<file path="src/rtl/vr_msg_encoder_pkg.sv">
// Shared types, widths and helpers for the VR control-message encoder.
// Wire layout follows the software replicas: packed structs go out MSB-first, scalar fields little-endian.
package vr_msg_encoder_pkg;

  localparam int NOC_DATA_WIDTH  = 512;
  localparam int INT_W           = 64;
  localparam int BOOL_W          = 8;
  localparam int MSG_TYPE_W      = 8;
  localparam int MSG_LEN_W       = 64;
  localparam int FRAG_MAGIC_W    = 32;
  localparam int IP_ADDR_W       = 32;
  localparam int PORT_W          = 16;
  localparam int MACHINE_TUPLE_W = IP_ADDR_W + PORT_W;

  localparam logic [FRAG_MAGIC_W-1:0] NONFRAG_MAGIC = 32'h1803_0520;

  localparam int BEEHIVE_HDR_BYTES           = 13;
  localparam int PREPARE_OK_MSG_BYTES        = 45;
  localparam int START_VIEW_CHANGE_MSG_BYTES = 37;
  localparam int VALIDATE_REPLY_MSG_BYTES    = 38;

  typedef enum logic [MSG_TYPE_W-1:0] {
    MSG_PREPARE           = 8'd5,
    MSG_PREPARE_OK        = 8'd6,
    MSG_START_VIEW_CHANGE = 8'd10,
    MSG_VALIDATE_REPLY    = 8'd14
  } msg_type_e;

  typedef enum logic [1:0] {
    ST_IDLE,
    ST_META,
    ST_DATA
  } enc_state_e;

  typedef struct packed {
    logic [FRAG_MAGIC_W-1:0] frag_num;
    logic [MSG_TYPE_W-1:0]   msg_type;
    logic [MSG_LEN_W-1:0]    msg_len;
  } beehive_hdr_t;

  typedef struct packed {
    logic [INT_W-1:0] view;
    logic [INT_W-1:0] opnum;
    logic [INT_W-1:0] rep_index;
    logic [INT_W-1:0] last_committed;
  } prepare_ok_hdr_t;

  typedef struct packed {
    logic [INT_W-1:0] view;
    logic [INT_W-1:0] rep_index;
    logic [INT_W-1:0] last_committed;
  } start_view_change_hdr_t;

  typedef struct packed {
    logic [BOOL_W-1:0] isValid;
    logic [INT_W-1:0]  clientid;
    logic [INT_W-1:0]  clientreqid;
    logic [INT_W-1:0]  rep_index;
  } validate_reply_hdr_t;

  function automatic logic [INT_W-1:0] le_swap64(input logic [INT_W-1:0] v);
    logic [INT_W-1:0] r;
    for (int i = 0; i < INT_W/8; i++) r[8*i +: 8] = v[INT_W-8-8*i +: 8];
    return r;
  endfunction

  function automatic logic [FRAG_MAGIC_W-1:0] le_swap32(input logic [FRAG_MAGIC_W-1:0] v);
    logic [FRAG_MAGIC_W-1:0] r;
    for (int i = 0; i < FRAG_MAGIC_W/8; i++) r[8*i +: 8] = v[FRAG_MAGIC_W-8-8*i +: 8];
    return r;
  endfunction

  // msg_len counts only the body, never the 13-byte beehive header itself.
  function automatic beehive_hdr_t make_hdr(input logic [MSG_TYPE_W-1:0] t, input int total_bytes);
    beehive_hdr_t h;
    h.frag_num = le_swap32(NONFRAG_MAGIC);
    h.msg_type = t;
    h.msg_len  = le_swap64(MSG_LEN_W'(total_bytes - BEEHIVE_HDR_BYTES));
    return h;
  endfunction

endpackage

</file>
<file path="src/rtl/vr_msg_encoder_if.sv">
// Request, UDP-TX metadata and data-flit signals of the VR message encoder.
// The encoder uses the slave modport; the replica/TX side uses master.
interface vr_msg_encoder_if
  import vr_msg_encoder_pkg::*;
#(
  parameter int  NOC_DATA_W = NOC_DATA_WIDTH,
  parameter int  LEN_W      = 16,
  localparam int PAD_W      = $clog2(NOC_DATA_W/8)
);
  logic                       req_val;
  logic                       req_rdy;
  logic [MSG_TYPE_W-1:0]      req_msg_type;
  logic [MACHINE_TUPLE_W-1:0] req_dst;
  logic [INT_W-1:0]           req_view;
  logic [INT_W-1:0]           req_opnum;
  logic [INT_W-1:0]           req_rep_index;
  logic [INT_W-1:0]           req_last_committed;
  logic [INT_W-1:0]           req_clientid;
  logic [INT_W-1:0]           req_clientreqid;
  logic [BOOL_W-1:0]          req_is_valid;

  logic                       meta_val;
  logic [MACHINE_TUPLE_W-1:0] meta_dst;
  logic [LEN_W-1:0]           meta_len;
  logic                       meta_rdy;

  logic                       data_val;
  logic [NOC_DATA_W-1:0]      data;
  logic                       data_last;
  logic [PAD_W-1:0]           data_padbytes;
  logic                       data_rdy;

  modport master (
    output req_val, req_msg_type, req_dst, req_view, req_opnum, req_rep_index,
           req_last_committed, req_clientid, req_clientreqid, req_is_valid,
           meta_rdy, data_rdy,
    input  req_rdy, meta_val, meta_dst, meta_len, data_val, data, data_last, data_padbytes
  );

  modport slave (
    input  req_val, req_msg_type, req_dst, req_view, req_opnum, req_rep_index,
           req_last_committed, req_clientid, req_clientreqid, req_is_valid,
           meta_rdy, data_rdy,
    output req_rdy, meta_val, meta_dst, meta_len, data_val, data, data_last, data_padbytes
  );
endinterface

</file>
<file path="src/rtl/vr_msg_flit_builder.sv">
// Combinational map from a message request to its left-aligned flit, payload length and pad count.
// Unsupported types produce an all-zero result with supported_o low.
module vr_msg_flit_builder
  import vr_msg_encoder_pkg::*;
#(
  parameter int  NOC_DATA_W = NOC_DATA_WIDTH,
  parameter int  LEN_W      = 16,
  localparam int PAD_W      = $clog2(NOC_DATA_W/8)
) (
  input  logic [MSG_TYPE_W-1:0] msg_type_i,
  input  logic [INT_W-1:0]      view_i,
  input  logic [INT_W-1:0]      opnum_i,
  input  logic [INT_W-1:0]      rep_index_i,
  input  logic [INT_W-1:0]      last_committed_i,
  input  logic [INT_W-1:0]      clientid_i,
  input  logic [INT_W-1:0]      clientreqid_i,
  input  logic [BOOL_W-1:0]     is_valid_i,
  output logic [NOC_DATA_W-1:0] flit_o,
  output logic [LEN_W-1:0]      len_o,
  output logic [PAD_W-1:0]      padbytes_o,
  output logic                  supported_o
);

  localparam int FLIT_BYTES = NOC_DATA_W/8;

  prepare_ok_hdr_t        po_body;
  start_view_change_hdr_t svc_body;
  validate_reply_hdr_t    vr_body;

  logic [8*PREPARE_OK_MSG_BYTES-1:0]        po_msg;
  logic [8*START_VIEW_CHANGE_MSG_BYTES-1:0] svc_msg;
  logic [8*VALIDATE_REPLY_MSG_BYTES-1:0]    vr_msg;

  // Every INT_W field is byte-reversed so the software replicas read it natively.
  always_comb begin
    po_body.view           = le_swap64(view_i);
    po_body.opnum          = le_swap64(opnum_i);
    po_body.rep_index      = le_swap64(rep_index_i);
    po_body.last_committed = le_swap64(last_committed_i);

    svc_body.view           = le_swap64(view_i);
    svc_body.rep_index      = le_swap64(rep_index_i);
    svc_body.last_committed = le_swap64(last_committed_i);

    vr_body.isValid     = is_valid_i;
    vr_body.clientid    = le_swap64(clientid_i);
    vr_body.clientreqid = le_swap64(clientreqid_i);
    vr_body.rep_index   = le_swap64(rep_index_i);
  end

  assign po_msg  = {make_hdr(MSG_PREPARE_OK, PREPARE_OK_MSG_BYTES), po_body};
  assign svc_msg = {make_hdr(MSG_START_VIEW_CHANGE, START_VIEW_CHANGE_MSG_BYTES), svc_body};
  assign vr_msg  = {make_hdr(MSG_VALIDATE_REPLY, VALIDATE_REPLY_MSG_BYTES), vr_body};

  always_comb begin
    flit_o      = '0;
    len_o       = '0;
    padbytes_o  = '0;
    supported_o = 1'b0;
    case (msg_type_i)
      MSG_PREPARE_OK: begin
        flit_o[NOC_DATA_W-1 -: 8*PREPARE_OK_MSG_BYTES] = po_msg;
        len_o       = LEN_W'(PREPARE_OK_MSG_BYTES);
        padbytes_o  = PAD_W'(FLIT_BYTES - PREPARE_OK_MSG_BYTES);
        supported_o = 1'b1;
      end
      MSG_START_VIEW_CHANGE: begin
        flit_o[NOC_DATA_W-1 -: 8*START_VIEW_CHANGE_MSG_BYTES] = svc_msg;
        len_o       = LEN_W'(START_VIEW_CHANGE_MSG_BYTES);
        padbytes_o  = PAD_W'(FLIT_BYTES - START_VIEW_CHANGE_MSG_BYTES);
        supported_o = 1'b1;
      end
      MSG_VALIDATE_REPLY: begin
        flit_o[NOC_DATA_W-1 -: 8*VALIDATE_REPLY_MSG_BYTES] = vr_msg;
        len_o       = LEN_W'(VALIDATE_REPLY_MSG_BYTES);
        padbytes_o  = PAD_W'(FLIT_BYTES - VALIDATE_REPLY_MSG_BYTES);
        supported_o = 1'b1;
      end
      default: ;
    endcase
  end

endmodule

</file>
<file path="src/rtl/vr_msg_encoder.sv">
// Serializes one VR control message per request into a UDP-TX metadata beat followed by one data flit.
// Unsupported request types are swallowed and counted.
module vr_msg_encoder
  import vr_msg_encoder_pkg::*;
#(
  parameter int  NOC_DATA_W = NOC_DATA_WIDTH,
  parameter int  LEN_W      = 16,
  localparam int PAD_W      = $clog2(NOC_DATA_W/8)
) (
  input  logic               clk,
  input  logic               rst,
  vr_msg_encoder_if.slave    bus,
  output logic [31:0]        bad_type_cnt
);

  logic [NOC_DATA_W-1:0] bld_flit;
  logic [LEN_W-1:0]      bld_len;
  logic [PAD_W-1:0]      bld_pad;
  logic                  bld_supported;

  vr_msg_flit_builder #(
    .NOC_DATA_W (NOC_DATA_W),
    .LEN_W      (LEN_W)
  ) u_builder (
    .msg_type_i       (bus.req_msg_type),
    .view_i           (bus.req_view),
    .opnum_i          (bus.req_opnum),
    .rep_index_i      (bus.req_rep_index),
    .last_committed_i (bus.req_last_committed),
    .clientid_i       (bus.req_clientid),
    .clientreqid_i    (bus.req_clientreqid),
    .is_valid_i       (bus.req_is_valid),
    .flit_o           (bld_flit),
    .len_o            (bld_len),
    .padbytes_o       (bld_pad),
    .supported_o      (bld_supported)
  );

  enc_state_e                 state_q;
  logic                       req_rdy_q;
  logic                       meta_val_q;
  logic                       data_val_q;
  logic                       data_last_q;
  logic [NOC_DATA_W-1:0]      data_q;
  logic [LEN_W-1:0]           meta_len_q;
  logic [MACHINE_TUPLE_W-1:0] meta_dst_q;
  logic [PAD_W-1:0]           pad_q;
  logic [31:0]                bad_type_cnt_q;
  logic [31:0]                bad_type_cnt_d;

  assign bad_type_cnt_d = (bad_type_cnt_q == '1) ? bad_type_cnt_q : bad_type_cnt_q + 32'd1;

  // req_rdy is registered from the next state, so it stays low for the whole META/DATA walk.
  always_ff @(posedge clk or posedge rst) begin
    if (rst) begin
      state_q        <= ST_IDLE;
      req_rdy_q      <= 1'b0;
      meta_val_q     <= 1'b0;
      data_val_q     <= 1'b0;
      data_last_q    <= 1'b0;
      data_q         <= '0;
      meta_len_q     <= '0;
      meta_dst_q     <= '0;
      pad_q          <= '0;
      bad_type_cnt_q <= '0;
    end else begin
      case (state_q)
        ST_IDLE: begin
          req_rdy_q <= 1'b1;
          if (bus.req_val && req_rdy_q) begin
            if (bld_supported) begin
              state_q    <= ST_META;
              req_rdy_q  <= 1'b0;
              meta_val_q <= 1'b1;
              data_q     <= bld_flit;
              meta_len_q <= bld_len;
              meta_dst_q <= bus.req_dst;
              pad_q      <= bld_pad;
            end else begin
              bad_type_cnt_q <= bad_type_cnt_d;
            end
          end
        end
        ST_META: begin
          if (bus.meta_rdy) begin
            state_q     <= ST_DATA;
            meta_val_q  <= 1'b0;
            data_val_q  <= 1'b1;
            data_last_q <= 1'b1;
          end
        end
        ST_DATA: begin
          if (bus.data_rdy) begin
            state_q     <= ST_IDLE;
            data_val_q  <= 1'b0;
            data_last_q <= 1'b0;
            req_rdy_q   <= 1'b1;
          end
        end
        default: begin
          state_q     <= ST_IDLE;
          req_rdy_q   <= 1'b0;
          meta_val_q  <= 1'b0;
          data_val_q  <= 1'b0;
          data_last_q <= 1'b0;
        end
      endcase
    end
  end

  assign bus.req_rdy       = req_rdy_q;
  assign bus.meta_val      = meta_val_q;
  assign bus.meta_dst      = meta_dst_q;
  assign bus.meta_len      = meta_len_q;
  assign bus.data_val      = data_val_q;
  assign bus.data          = data_q;
  assign bus.data_last     = data_last_q;
  assign bus.data_padbytes = pad_q;
  assign bad_type_cnt      = bad_type_cnt_q;

endmodule

</file>
<file path="src/flat_wrapper.sv">
// flat-port wrapper written by rule: the top's interface ports become plain ports
module vr_msg_encoder_flat import vr_msg_encoder_pkg::*;
#(
  parameter int  NOC_DATA_W = NOC_DATA_WIDTH,
  parameter int  LEN_W      = 16,
  localparam int PAD_W      = $clog2(NOC_DATA_W/8)
)
  (clk, rst, bad_type_cnt, bus_req_val, bus_req_msg_type, bus_req_dst, bus_req_view, bus_req_opnum, bus_req_rep_index, bus_req_last_committed, bus_req_clientid, bus_req_clientreqid, bus_req_is_valid, bus_meta_rdy, bus_data_rdy, bus_req_rdy, bus_meta_val, bus_meta_dst, bus_meta_len, bus_data_val, bus_data, bus_data_last, bus_data_padbytes);
  vr_msg_encoder_if #(.NOC_DATA_W(NOC_DATA_W), .LEN_W(LEN_W)) bus_i ();
  input  logic clk;
  input  logic rst;
  output logic [31:0] bad_type_cnt;
  input wire logic [$bits(bus_i.req_val)-1:0] bus_req_val;
  input wire logic [$bits(bus_i.req_msg_type)-1:0] bus_req_msg_type;
  input wire logic [$bits(bus_i.req_dst)-1:0] bus_req_dst;
  input wire logic [$bits(bus_i.req_view)-1:0] bus_req_view;
  input wire logic [$bits(bus_i.req_opnum)-1:0] bus_req_opnum;
  input wire logic [$bits(bus_i.req_rep_index)-1:0] bus_req_rep_index;
  input wire logic [$bits(bus_i.req_last_committed)-1:0] bus_req_last_committed;
  input wire logic [$bits(bus_i.req_clientid)-1:0] bus_req_clientid;
  input wire logic [$bits(bus_i.req_clientreqid)-1:0] bus_req_clientreqid;
  input wire logic [$bits(bus_i.req_is_valid)-1:0] bus_req_is_valid;
  input wire logic [$bits(bus_i.meta_rdy)-1:0] bus_meta_rdy;
  input wire logic [$bits(bus_i.data_rdy)-1:0] bus_data_rdy;
  output wire logic [$bits(bus_i.req_rdy)-1:0] bus_req_rdy;
  output wire logic [$bits(bus_i.meta_val)-1:0] bus_meta_val;
  output wire logic [$bits(bus_i.meta_dst)-1:0] bus_meta_dst;
  output wire logic [$bits(bus_i.meta_len)-1:0] bus_meta_len;
  output wire logic [$bits(bus_i.data_val)-1:0] bus_data_val;
  output wire logic [$bits(bus_i.data)-1:0] bus_data;
  output wire logic [$bits(bus_i.data_last)-1:0] bus_data_last;
  output wire logic [$bits(bus_i.data_padbytes)-1:0] bus_data_padbytes;
  assign bus_i.req_val = bus_req_val;
  assign bus_i.req_msg_type = bus_req_msg_type;
  assign bus_i.req_dst = bus_req_dst;
  assign bus_i.req_view = bus_req_view;
  assign bus_i.req_opnum = bus_req_opnum;
  assign bus_i.req_rep_index = bus_req_rep_index;
  assign bus_i.req_last_committed = bus_req_last_committed;
  assign bus_i.req_clientid = bus_req_clientid;
  assign bus_i.req_clientreqid = bus_req_clientreqid;
  assign bus_i.req_is_valid = bus_req_is_valid;
  assign bus_i.meta_rdy = bus_meta_rdy;
  assign bus_i.data_rdy = bus_data_rdy;
  assign bus_req_rdy = bus_i.req_rdy;
  assign bus_meta_val = bus_i.meta_val;
  assign bus_meta_dst = bus_i.meta_dst;
  assign bus_meta_len = bus_i.meta_len;
  assign bus_data_val = bus_i.data_val;
  assign bus_data = bus_i.data;
  assign bus_data_last = bus_i.data_last;
  assign bus_data_padbytes = bus_i.data_padbytes;
  vr_msg_encoder #(.NOC_DATA_W(NOC_DATA_W), .LEN_W(LEN_W)) u_core (.clk(clk), .rst(rst), .bus(bus_i), .bad_type_cnt(bad_type_cnt));
endmodule
</file>
<file path="config.mk">
export PLATFORM = asap7
export DESIGN_NAME = vr_msg_encoder_flat
export DESIGN_NICKNAME = d
export VERILOG_FILES = /design/src/rtl/vr_msg_encoder_pkg.sv /design/src/rtl/vr_msg_encoder_if.sv /design/src/rtl/vr_msg_flit_builder.sv /design/src/rtl/vr_msg_encoder.sv /design/src/flat_wrapper.sv
export SDC_FILE = /design/constraint.sdc
export NUM_CORES = 1
export LEC_CHECK = 0
export BUFFER_PORTS_ARGS = -buffer_cell BUFx2_ASAP7_75t_R
export CAP_MARGIN = 10
export CELL_PAD_IN_SITES_DETAIL_PLACEMENT = 1
export CELL_PAD_IN_SITES_GLOBAL_PLACEMENT = 1
export CORE_AREA = 2 2 34.6 34.8
export CORNER = BC
export CTS_BUF_LIST = BUFx4_ASAP7_75t_R
export DETAILED_ROUTE_END_ITERATION = 8
export DIE_AREA = 0 0 36.6 36.8
export PLACE_DENSITY_LB_ADDON = 0.1
export SKIP_CTS_REPAIR_TIMING = 1
export SYNTH_ARGS = -nofsm -noshare
export SYNTH_HDL_FRONTEND = slang
export SYNTH_SLANG_ARGS = --single-unit
</file>
<file path="constraint.sdc">
# times in ps, capacitances in fF
create_clock -name clk -period 873 [get_ports clk]
set_clock_uncertainty 15 [all_clocks]
set_input_delay 0 -clock clk [delete_from_list [all_inputs] [get_ports clk]]
set_output_delay 0 -clock clk [all_outputs]
set_load 10 [all_outputs]
</file>
======== Word level (Yosys, flattened, before mapping) ========
Index checks and enable logic that the tools add are counted.
cells by class
  $add $sub $neg .......................... 1
  multipliers ............................. 0
  div/mod/pow operators ................... 0
  $lt $le $gt $ge ......................... 0
  equal/unequal tests ..................... 10
  shifts and indexed selects .............. 0
  muxes and demuxes ....................... 22
  bitwise operators ....................... 5
  reduce and logical (&&, ||, !) cells .... 9
operators with widths
  operator                 number
  $pmux W294 S3            1
  $mux W56                 1
  $add A32 B1 Y32 const B  1
  $eq A32 B32 Y1 const B   1
  $pmux W6 S3              1
  $eq A8 B4 Y1 const B     2
  $pmux W8 S2              1
  $pmux W5 S3              1
  $reduce_and A4 Y1        3
  $mux W1                  9
  $pmux W1 S3              3
  $eq A8 B3 Y1 const B     1
  $mux W2                  4
  $pmux W2 S3              1
  $reduce_and A3 Y1        2
  $not A1 Y1               5
  $ne A2 B1 Y1 const B     2
  $ne A2 B2 Y1 const B     2
  $reduce_or A3 Y1         1
  $eq A2 B1 Y1 const B     1
  $eq A2 B2 Y1 const B     1
  $logic_not A2 Y1         1
  $reduce_and A2 Y1        1
  $logic_and A1 B1 Y1      1
word-level totals
  bits in registers ....................... 467
  bits in latches ......................... 0
  bits in writable memories ............... 0
  memory bits (read-only) ................. 0
  bits of input ports ..................... 453
  output and inout bits ................... 618
  memories kept ........................... 0

======== Depth between registers and ports, before layout ========
Gate-level depths: netlist of the first run.
  depth in word-level cells ............... 6
  mapped depth ............................ 9

======== Modules after synthesis ========
A second synthesis of the first run with hierarchy kept.
unflattened totals
  cell total of the unflattened synthesis .. 4019
  area, all modules ....................... 518.217 um^2
modules (own cells, without submodules)
  module               instances  cells an instance  area each (um^2)
  vr_msg_encoder       1          2738               401.504
  vr_msg_flit_builder  1          1281               116.713

======== Worst setup path after synthesis of the first run ========
OpenSTA, ideal clock, no wires.
  kind .................................... reg-to-reg
  start ................................... register u_core.req_rdy_q (netlist: u_core.bus.req_rdy)
  end ..................................... register u_core.data_q[220] (netlist: u_core.bus.data[220])
  arrival ................................. 227.4 ps
  required time ........................... 843.2 ps
  slack ................................... 615.8 ps
  stages on the path, launching flop included .. 9
  buffers on the path ..................... 3
  clock period less this slack ............ 257.2 ps
  path through ............................ DFFASRHQNx1 INVx1 AND4x2 OA211x2 BUFx3 BUFx6f BUFx3 AND3x1 AO21x1
between the ends
  cells in the longest elaborated chain, start to end .. 2
RTL lines
  what                         line                  text
  start, declared              vr_msg_encoder.sv:40  logic req_rdy_q;
  start signal, assigned       vr_msg_encoder.sv:57  req_rdy_q <= 1'b0;
  start signal, assigned       vr_msg_encoder.sv:69  req_rdy_q <= 1'b1;
  start signal, assigned       vr_msg_encoder.sv:73  req_rdy_q <= 1'b0;
  $logic_and A1 B1 Y1          vr_msg_encoder.sv:70  if (bus.req_val && req_rdy_q) begin
  $reduce_and A3 Y1 (no line)  --
  end signal, assigned         vr_msg_encoder.sv:75  data_q <= bld_flit;
  end, declared                vr_msg_encoder.sv:44  logic [NOC_DATA_W-1:0] data_q;
No other way between the ends.
A chain may end at the register's enable or synchronous reset.

======== Final worst setup path of the first run ========
  start ................................... register u_core.state_q[0]
  end ..................................... register u_core.data_q[270] (netlist: u_core.bus.data[270])
between the ends
  cells in the longest elaborated chain, start to end .. 2
RTL lines
  what                         line                  text
  start, declared              vr_msg_encoder.sv:39  enc_state_e state_q;
  start signal, assigned       vr_msg_encoder.sv:56  state_q <= ST_IDLE;
  start signal, assigned       vr_msg_encoder.sv:72  state_q <= ST_META;
  start signal, assigned       vr_msg_encoder.sv:86  state_q <= ST_DATA;
  $logic_not A2 Y1             vr_msg_encoder.sv:67  case (state_q)
  $reduce_and A3 Y1 (no line)  --
No other way between the ends.

==> qor.yml, run 1 <==
outcome:
  outcome: "finished with violations"
  violations: "hold timing"
clock_network:
  cts_htree_levels: 3
  cts_tree: "done"
  worstSkewPairLatency_ps: 78
  clockRootBuffer: "BUFx4"
  clkTransAtPathRegs_ps: 13
  cts_buffers: 69
  numClockSinks: 347
  cts_max_path_buffers: 3
synthesis:
  syn_area_sq_um: 289.9
  synth.avg_cell_area_sq_um: 0.1284
  synth_top_area_cell: "DFFASRHQNx1"
  synthTopCellsByArea: "DFFASRHQNx1, AO21x1, BUFx2, AO22x1, AND2x2"
  yosys.area.top_type_share_pct: 45.37
  post-synth-top-count-cell: "AO21x1"
  synth_comb_area_leader: "compound AO/OA/AOI/OAI gates"
  synth_xor_area_share_pct: 1.494
  synth_cells: 2258
  synth_seq_cells: 347
  yosys_warnings: 1
  ys_types: 29
  synthAdderAreaFrac_pct: 0
  synth_compound_area_share_pct: 22.77
  ys.flop_type: "DFFASRHQNx1"
  synthSimpleGateAreaFrac_pct: 13.89
  yosysSeqAreaShare_pct: 45.37
  synthArstFlopShare_pct: 100.0
  synth_commonest_cells: "AO21x1, BUFx2, INVx1"
power_and_ir_drop:
  ir_drop_mv: 1.654
  power_density_nw_per_um2: 3814
  power.switching_mw: 0.6678
  swShare_pct: 41.84
  combPwrFrac_pct: 40.7
  seq_power_share_pct: 29.3
  internal-power_mw: 0.9280
  p_clk_share_pct: 29.9
  total_leakage_power_nw: 217.1
timing:
  finalCritPeriodShare_pct: 50.07
  clock.fmax_mhz: 2288
  drv_slew: 0
  rsz0062_at_grt: "false"
  tns_ps: 0
  hold_viol: 282
  timing.hold.ws_ps: -58.02
  finalCriticalPeriod_ps: 437.1
  setup_viol: 0
  max_slew.worst_pin.slew_ps: 308.6
  max-slew-margin-rel_pct: 3.568
placement:
  gp_congestion: 0.5940
  port-buffer-count: 815
  dp_cells: 3562
  dp_hpwl_mm: 10.35
layout:
  syn_to_final_growth_pct: 44.36
  drive_above_1_share_pct: 46.35
  final-instance-count-excl-fill: 4396
  n_antenna_cell: 0
  multiInputGateArea_sq_um: 110.8
  layout.nets: 4523
  seqCellArea_sq_um: 131.5
  nFillCells: 7365
setup_path:
  crit_family: "compound AO/OA/AOI/OAI gates"
  critPathArrivalTime_ps: 485
  cpMaxStageDelayCell: "OA211x2"
  cp-end-kind: "flop"
  worstSetupPathType: "flop to flop"
  critPathMaxFanout: 80
  critPathMostFrequentCell: "BUFx2"
  crit_chain: "AND4x2, OA211x2, BUFx3, AND3x1, BUFx2, AO21x1, BUFx2"
  crit_required_ps: 921
  critPathBufInv: 3
  crit_path_max_incr_delay_ps: 83
  cp-start-kind: "flop"
die:
  initial_core_util_pct: 27.52
  coreArea_sq_um: 1053
  num_io_pins: 1071
  die_w_um: 36.60
  die-height_um: 36.80
  dieArea_sq_um: 1347
  row_count: 120
route:
  vias_per_cell: 6.505
  dr.pass1.iters: 4
  drtIter0Drc: 510
  wire_per_inst_um: 3.191
  routed_wl_mm: 14.03
  ant_nets: 0
  num_vias: 28600
  drc: 0
global_routing:
  grt_pass1_vias: 23440
  grt_max_degree: 164
  grt_pass1_wl_mm: 17.95
  gr-usage-all-layers_pct: 11.31
  grt_remaining_overflow: 0
worst_hold_path:
  hp-class: "input pin to flop"
flow_run:
  max_cap_violations: 0
==> worst reg2reg max path: cells and delay by family (launching register included) <==
family / cells / stage delay [ps]
compound gates: 2 / 95
simple gates: 2 / 139
buf+inv: 3 / 112
flops: 1 / 61
==> stage by stage <==
step                cell area (sq um)  util (%)  total power, mW  setup WS [ps]
detailed placement              354.0     33.61            1.032          469.4
floorplan                       316.2         -           0.9274          193.5
CTS                             363.6     34.52            1.510          488.2
global placement                354.0     33.61            1.030          465.8
finish                          418.5     39.73            1.596          435.9
global route                    418.5     39.73            1.654          428.4
==> layer usage <==
layer | wire length [um] | GRT usage (%)
M2 | 5011 | 22.91
M3 | 6033 | 19.76
M4 | 1870 | 7.854
M5 | 1112 | 5.955
M6 | 0 | 0
M7 | 0 | 0
==> power groups by stage <==
stage | logic, mW | clock network (mW) | registers, mW
2_1_floorplan | 0.447 | 0 | 0.480
3_3_place_gp | 0.553 | 0 | 0.477
3_5_place_dp | 0.555 | 0 | 0.477
4_1_cts | 0.556 | 0.486 | 0.468
5_1_grt | 0.673 | 0.511 | 0.470
6_report | 0.650 | 0.478 | 0.468
==> cell type report <==
| class | instances | area share (%) |
|---|---|---|
| tap | 301 | 2.097 |
| sequential | 347 | 31.43 |
| timing repair buffer | 1567 | 27.68 |
| clock inverter | 5 | 0.06968 |
| tie | 602 | 6.292 |
| multi-input combinational | 1127 | 26.47 |
| clock buffer | 91 | 2.219 |
| inverter | 356 | 3.738 |
==> final timing paths <==
check                                                   startpoint                                  to  slack (ps)  cells after the start
worst max register to register       u_core.state_q[0]$_DFFE_PP0P_    u_core.bus.data[270]$_DFFE_PP0P_         436                      7
min in group asynchronous                                      rst    u_core.bus.data[394]$_DFFE_PP0P_          11                      9
worst min register to register  u_core.bus.meta_len[2]$_DFFE_PP0P_  u_core.bus.meta_len[2]$_DFFE_PP0P_          23                      1
max in group asynchronous                                      rst    u_core.bus.data[204]$_DFFE_PP0P_         631                     11
worst min-delay path                              bus_req_view[63]    u_core.bus.data[351]$_DFFE_PP0P_         -58                      4
worst max-delay path                 u_core.state_q[0]$_DFFE_PP0P_    u_core.bus.data[270]$_DFFE_PP0P_         436                      7
==> kinds of logic (layout without fill, tap and decap cells) <==
logic type,count (synthesis),after routing
buf+inv,782,2019
compound gates,651,651
simple gates,449,449
flops,347,347
xor+xnor,27,27
other cells,2,602
==> cell usage in the layout (no fill, tap or decap), drive strengths merged, types with 7 or more instances in the layout <==
| cell type | count |
|---|---|
| AND4 | 7 |
| AND3 | 135 |
| OR3 | 24 |
| NOR2 | 53 |
| AO21 | 440 |
| INV | 361 |
| OR4 | 19 |
| TIEHI | 347 |
| BUF | 1658 |
| OR5 | 7 |
| XNOR2 | 27 |
| AO22 | 200 |
| TIELO | 255 |
| AND2 | 188 |
| DFFASRHQN | 347 |
==> state kept, by name (all words and copies together) (netlist names) <==
| register | flops |
|---|---|
| u_core.bus.meta_len | 4 |
| u_core.bus.req_rdy | 1 |
| u_core.state_q | 2 |
| u_core.bus.meta_val | 1 |
| u_core.bus.meta_dst | 48 |
| u_core.bus.data_padbytes | 1 |
| u_core.bus.data_val | 1 |
| u_core.bad_type_cnt | 32 |
| u_core.bus.data | 257 |
(Power assumes the default switching activity.)
==> run 2, diff against run 1 <==
--- a/config.mk
+++ b/config.mk
@@ -9,11 +9,11 @@
 export CAP_MARGIN = 10
 export CELL_PAD_IN_SITES_DETAIL_PLACEMENT = 1
 export CELL_PAD_IN_SITES_GLOBAL_PLACEMENT = 1
-export CORE_AREA = 2 2 34.6 34.8
+export CORE_AREA = 2 2 34.5 34.7
 export CORNER = BC
 export CTS_BUF_LIST = BUFx4_ASAP7_75t_R
 export DETAILED_ROUTE_END_ITERATION = 8
-export DIE_AREA = 0 0 36.6 36.8
+export DIE_AREA = 0 0 36.5 36.7
 export PLACE_DENSITY_LB_ADDON = 0.1
 export SKIP_CTS_REPAIR_TIMING = 1
 export SYNTH_ARGS = -nofsm -noshare
==> constraint.sdc (replaced) <==
# times in ps, capacitances in fF
create_clock -name clk -period 360 [get_ports clk]
set_clock_uncertainty 15 [all_clocks]
set_input_delay 0 -clock clk [delete_from_list [all_inputs] [get_ports clk]]
set_output_delay 0 -clock clk [all_outputs]
set_load 10 [all_outputs]
==> qor.yml, run 2 (synthesis gave the netlist of run 1 again) <==
outcome:
  outcome: "finished with violations"
  violations: "hold timing"
placement:
  placed_cell_area_sq_um: 357.0
  port-buffer-count: 815
  dp_hpwl_mm: 10.66
  gp_congestion: 0.5860
die:
  initial_core_util_pct: 27.62
  die-height_um: 36.70
  row_count: 120
  num_io_pins: 1071
  coreArea_sq_um: 1050
  die_w_um: 36.50
  dieArea_sq_um: 1340
timing:
  setup_viol: 0
  tns_ps: 0
  drv_slew: 0
  finalCritPeriodShare_pct: 89.66
  clock.fmax_mhz: 3098
  finalCriticalPeriod_ps: 322.8
  timing.hold.ws_ps: -71.05
  max-slew-margin-rel_pct: 28.20
  max_slew.worst_pin.slew_ps: 229.8
  rsz0062_at_grt: "false"
  hold_viol: 277
route:
  drtIter0Drc: 509
  ant_nets: 0
  wl_m3_mm: 6.044
  wl_m2_mm: 5.100
  num_vias: 29190
  routed_wl_mm: 14.14
  route.m4.wl_mm: 1.822
  wire_per_inst_um: 3.184
  vias_per_cell: 6.573
  drc: 0
  dr.pass1.iters: 6
power_and_ir_drop:
  ir_drop_mv: 4.601
  power_density_nw_per_um2: 9304
  total_leakage_power_nw: 221.0
setup_path:
  critPathMaxFanout: 49
  worstSetupPathType: "flop to flop"
  critPathArrivalTime_ps: 370
  rr_worst_depth: 7
  cp-end-kind: "flop"
  rrSetupSlack_ps: 37
  crit_required_ps: 407
  r2r_start: "u_core.state_q[0]$_DFFE_PP0P_"
  r2r_end: "u_core.bus.data[259]$_DFFE_PP0P_"
  cp-start-kind: "flop"
clock_network:
  numClockSinks: 347
  clkTransAtPathRegs_ps: 14
  cts_htree_levels: 3
  cts_buffers: 68
  cts_tree: "done"
  worstSkewPairLatency_ps: 78
  clockRootBuffer: "BUFx4"
  cts_max_path_buffers: 3
layout:
  final_cell_mix: "BUFx2, AO21x1, INVx1"
  final_common_cell: "BUFx2"
  largest_register_ffs: 257
  n_antenna_cell: 0
  syn_to_final_growth_pct: 45.68
  final_util_pct: 40.23
  layout.nets: 4552
  fin_area_sq_um: 422.4
  drive_above_1_share_pct: 46.92
  nFillCells: 7448
worst_hold_path:
  worstHoldPathCells: 3
  hp-start: "bus_req_view[36]"
  whs_endpoint: "u_core.bus.data[372]$_DFFE_PP0P_"
  hp-class: "input pin to flop"
global_routing:
  grt_remaining_overflow: 0
  gr-usage-all-layers_pct: 11.51
  grt_pass1_wl_mm: 18.17
  grt_pass1_vias: 23840
  grt_max_degree: 121
flow_run:
  max_cap_violations: 0
[run 2: stage by stage]
step	total power [mW]	instances	hold WS, ps	setup slack [ps]
final	3.930	4440	-71.05	37.22
after global routing	4.065	4440	-82.41	32.83
after CTS	3.729	3697	-93.14	59.02
after detailed placement	2.507	3587	0.2642	62.63
after global placement	2.502	3587	-0.1970	64.16
after floorplan	2.241	2858	-13.05	16.27
[run 2: layer usage]
metal | GRT usage (%) | vias to the layer above
M7 | 0 | -
M6 | 0 | 0
M5 | 6.347 | 4
M4 | 7.501 | 726
M3 | 19.89 | 2254
M2 | 23.73 | 16000
M1 | - | 10200
[run 2: power breakdown]
group	internal (mW)	leakage [nW]	total [mW]	switching (mW)
combinational	0.571	177	1.57	1.00
sequential	1.08	36.6	1.14	0.0596
clock	0.639	7.78	1.22	0.583
[run 2: worst max-delay path by stage]
stage	endpoint	start	cells after the start	slack, ps
after floorplan	u_core.bad_type_cnt[0]$_DFFE_PP0P_	rst	1	16
after global placement	u_core.bad_type_cnt[3]$_DFFE_PP0P_	u_core.bad_type_cnt[0]$_DFFE_PP0P_	5	64
after detailed placement	u_core.bad_type_cnt[3]$_DFFE_PP0P_	u_core.bad_type_cnt[0]$_DFFE_PP0P_	5	63
after CTS	u_core.bad_type_cnt[3]$_DFFE_PP0P_	u_core.bad_type_cnt[0]$_DFFE_PP0P_	5	59
after global routing	u_core.bus.data[259]$_DFFE_PP0P_	u_core.state_q[0]$_DFFE_PP0P_	7	33
final	u_core.bus.data[259]$_DFFE_PP0P_	u_core.state_q[0]$_DFFE_PP0P_	7	37
[run 2: area by class of cell]
class	count	area, sq um	area share [%]
sequential	347	131.5	31.14
timing repair buffer	1597	118.6	28.08
multi-input combinational	1127	110.8	26.23
tie	602	26.33	6.234
inverter	356	15.69	3.714
clock buffer	96	9.798	2.320
tap	301	8.777	2.078
clock inverter	14	0.8311	0.1968
[run 2: worst max-delay path, stage by stage, from the launching register on]
cell,delay (ps)
DFFASRHQNx1,61
AND4x2,43
OA211x2,47
BUFx6f,27
AND3x1,30
BUFx2,14
AO21x1,11
BUFx2,13
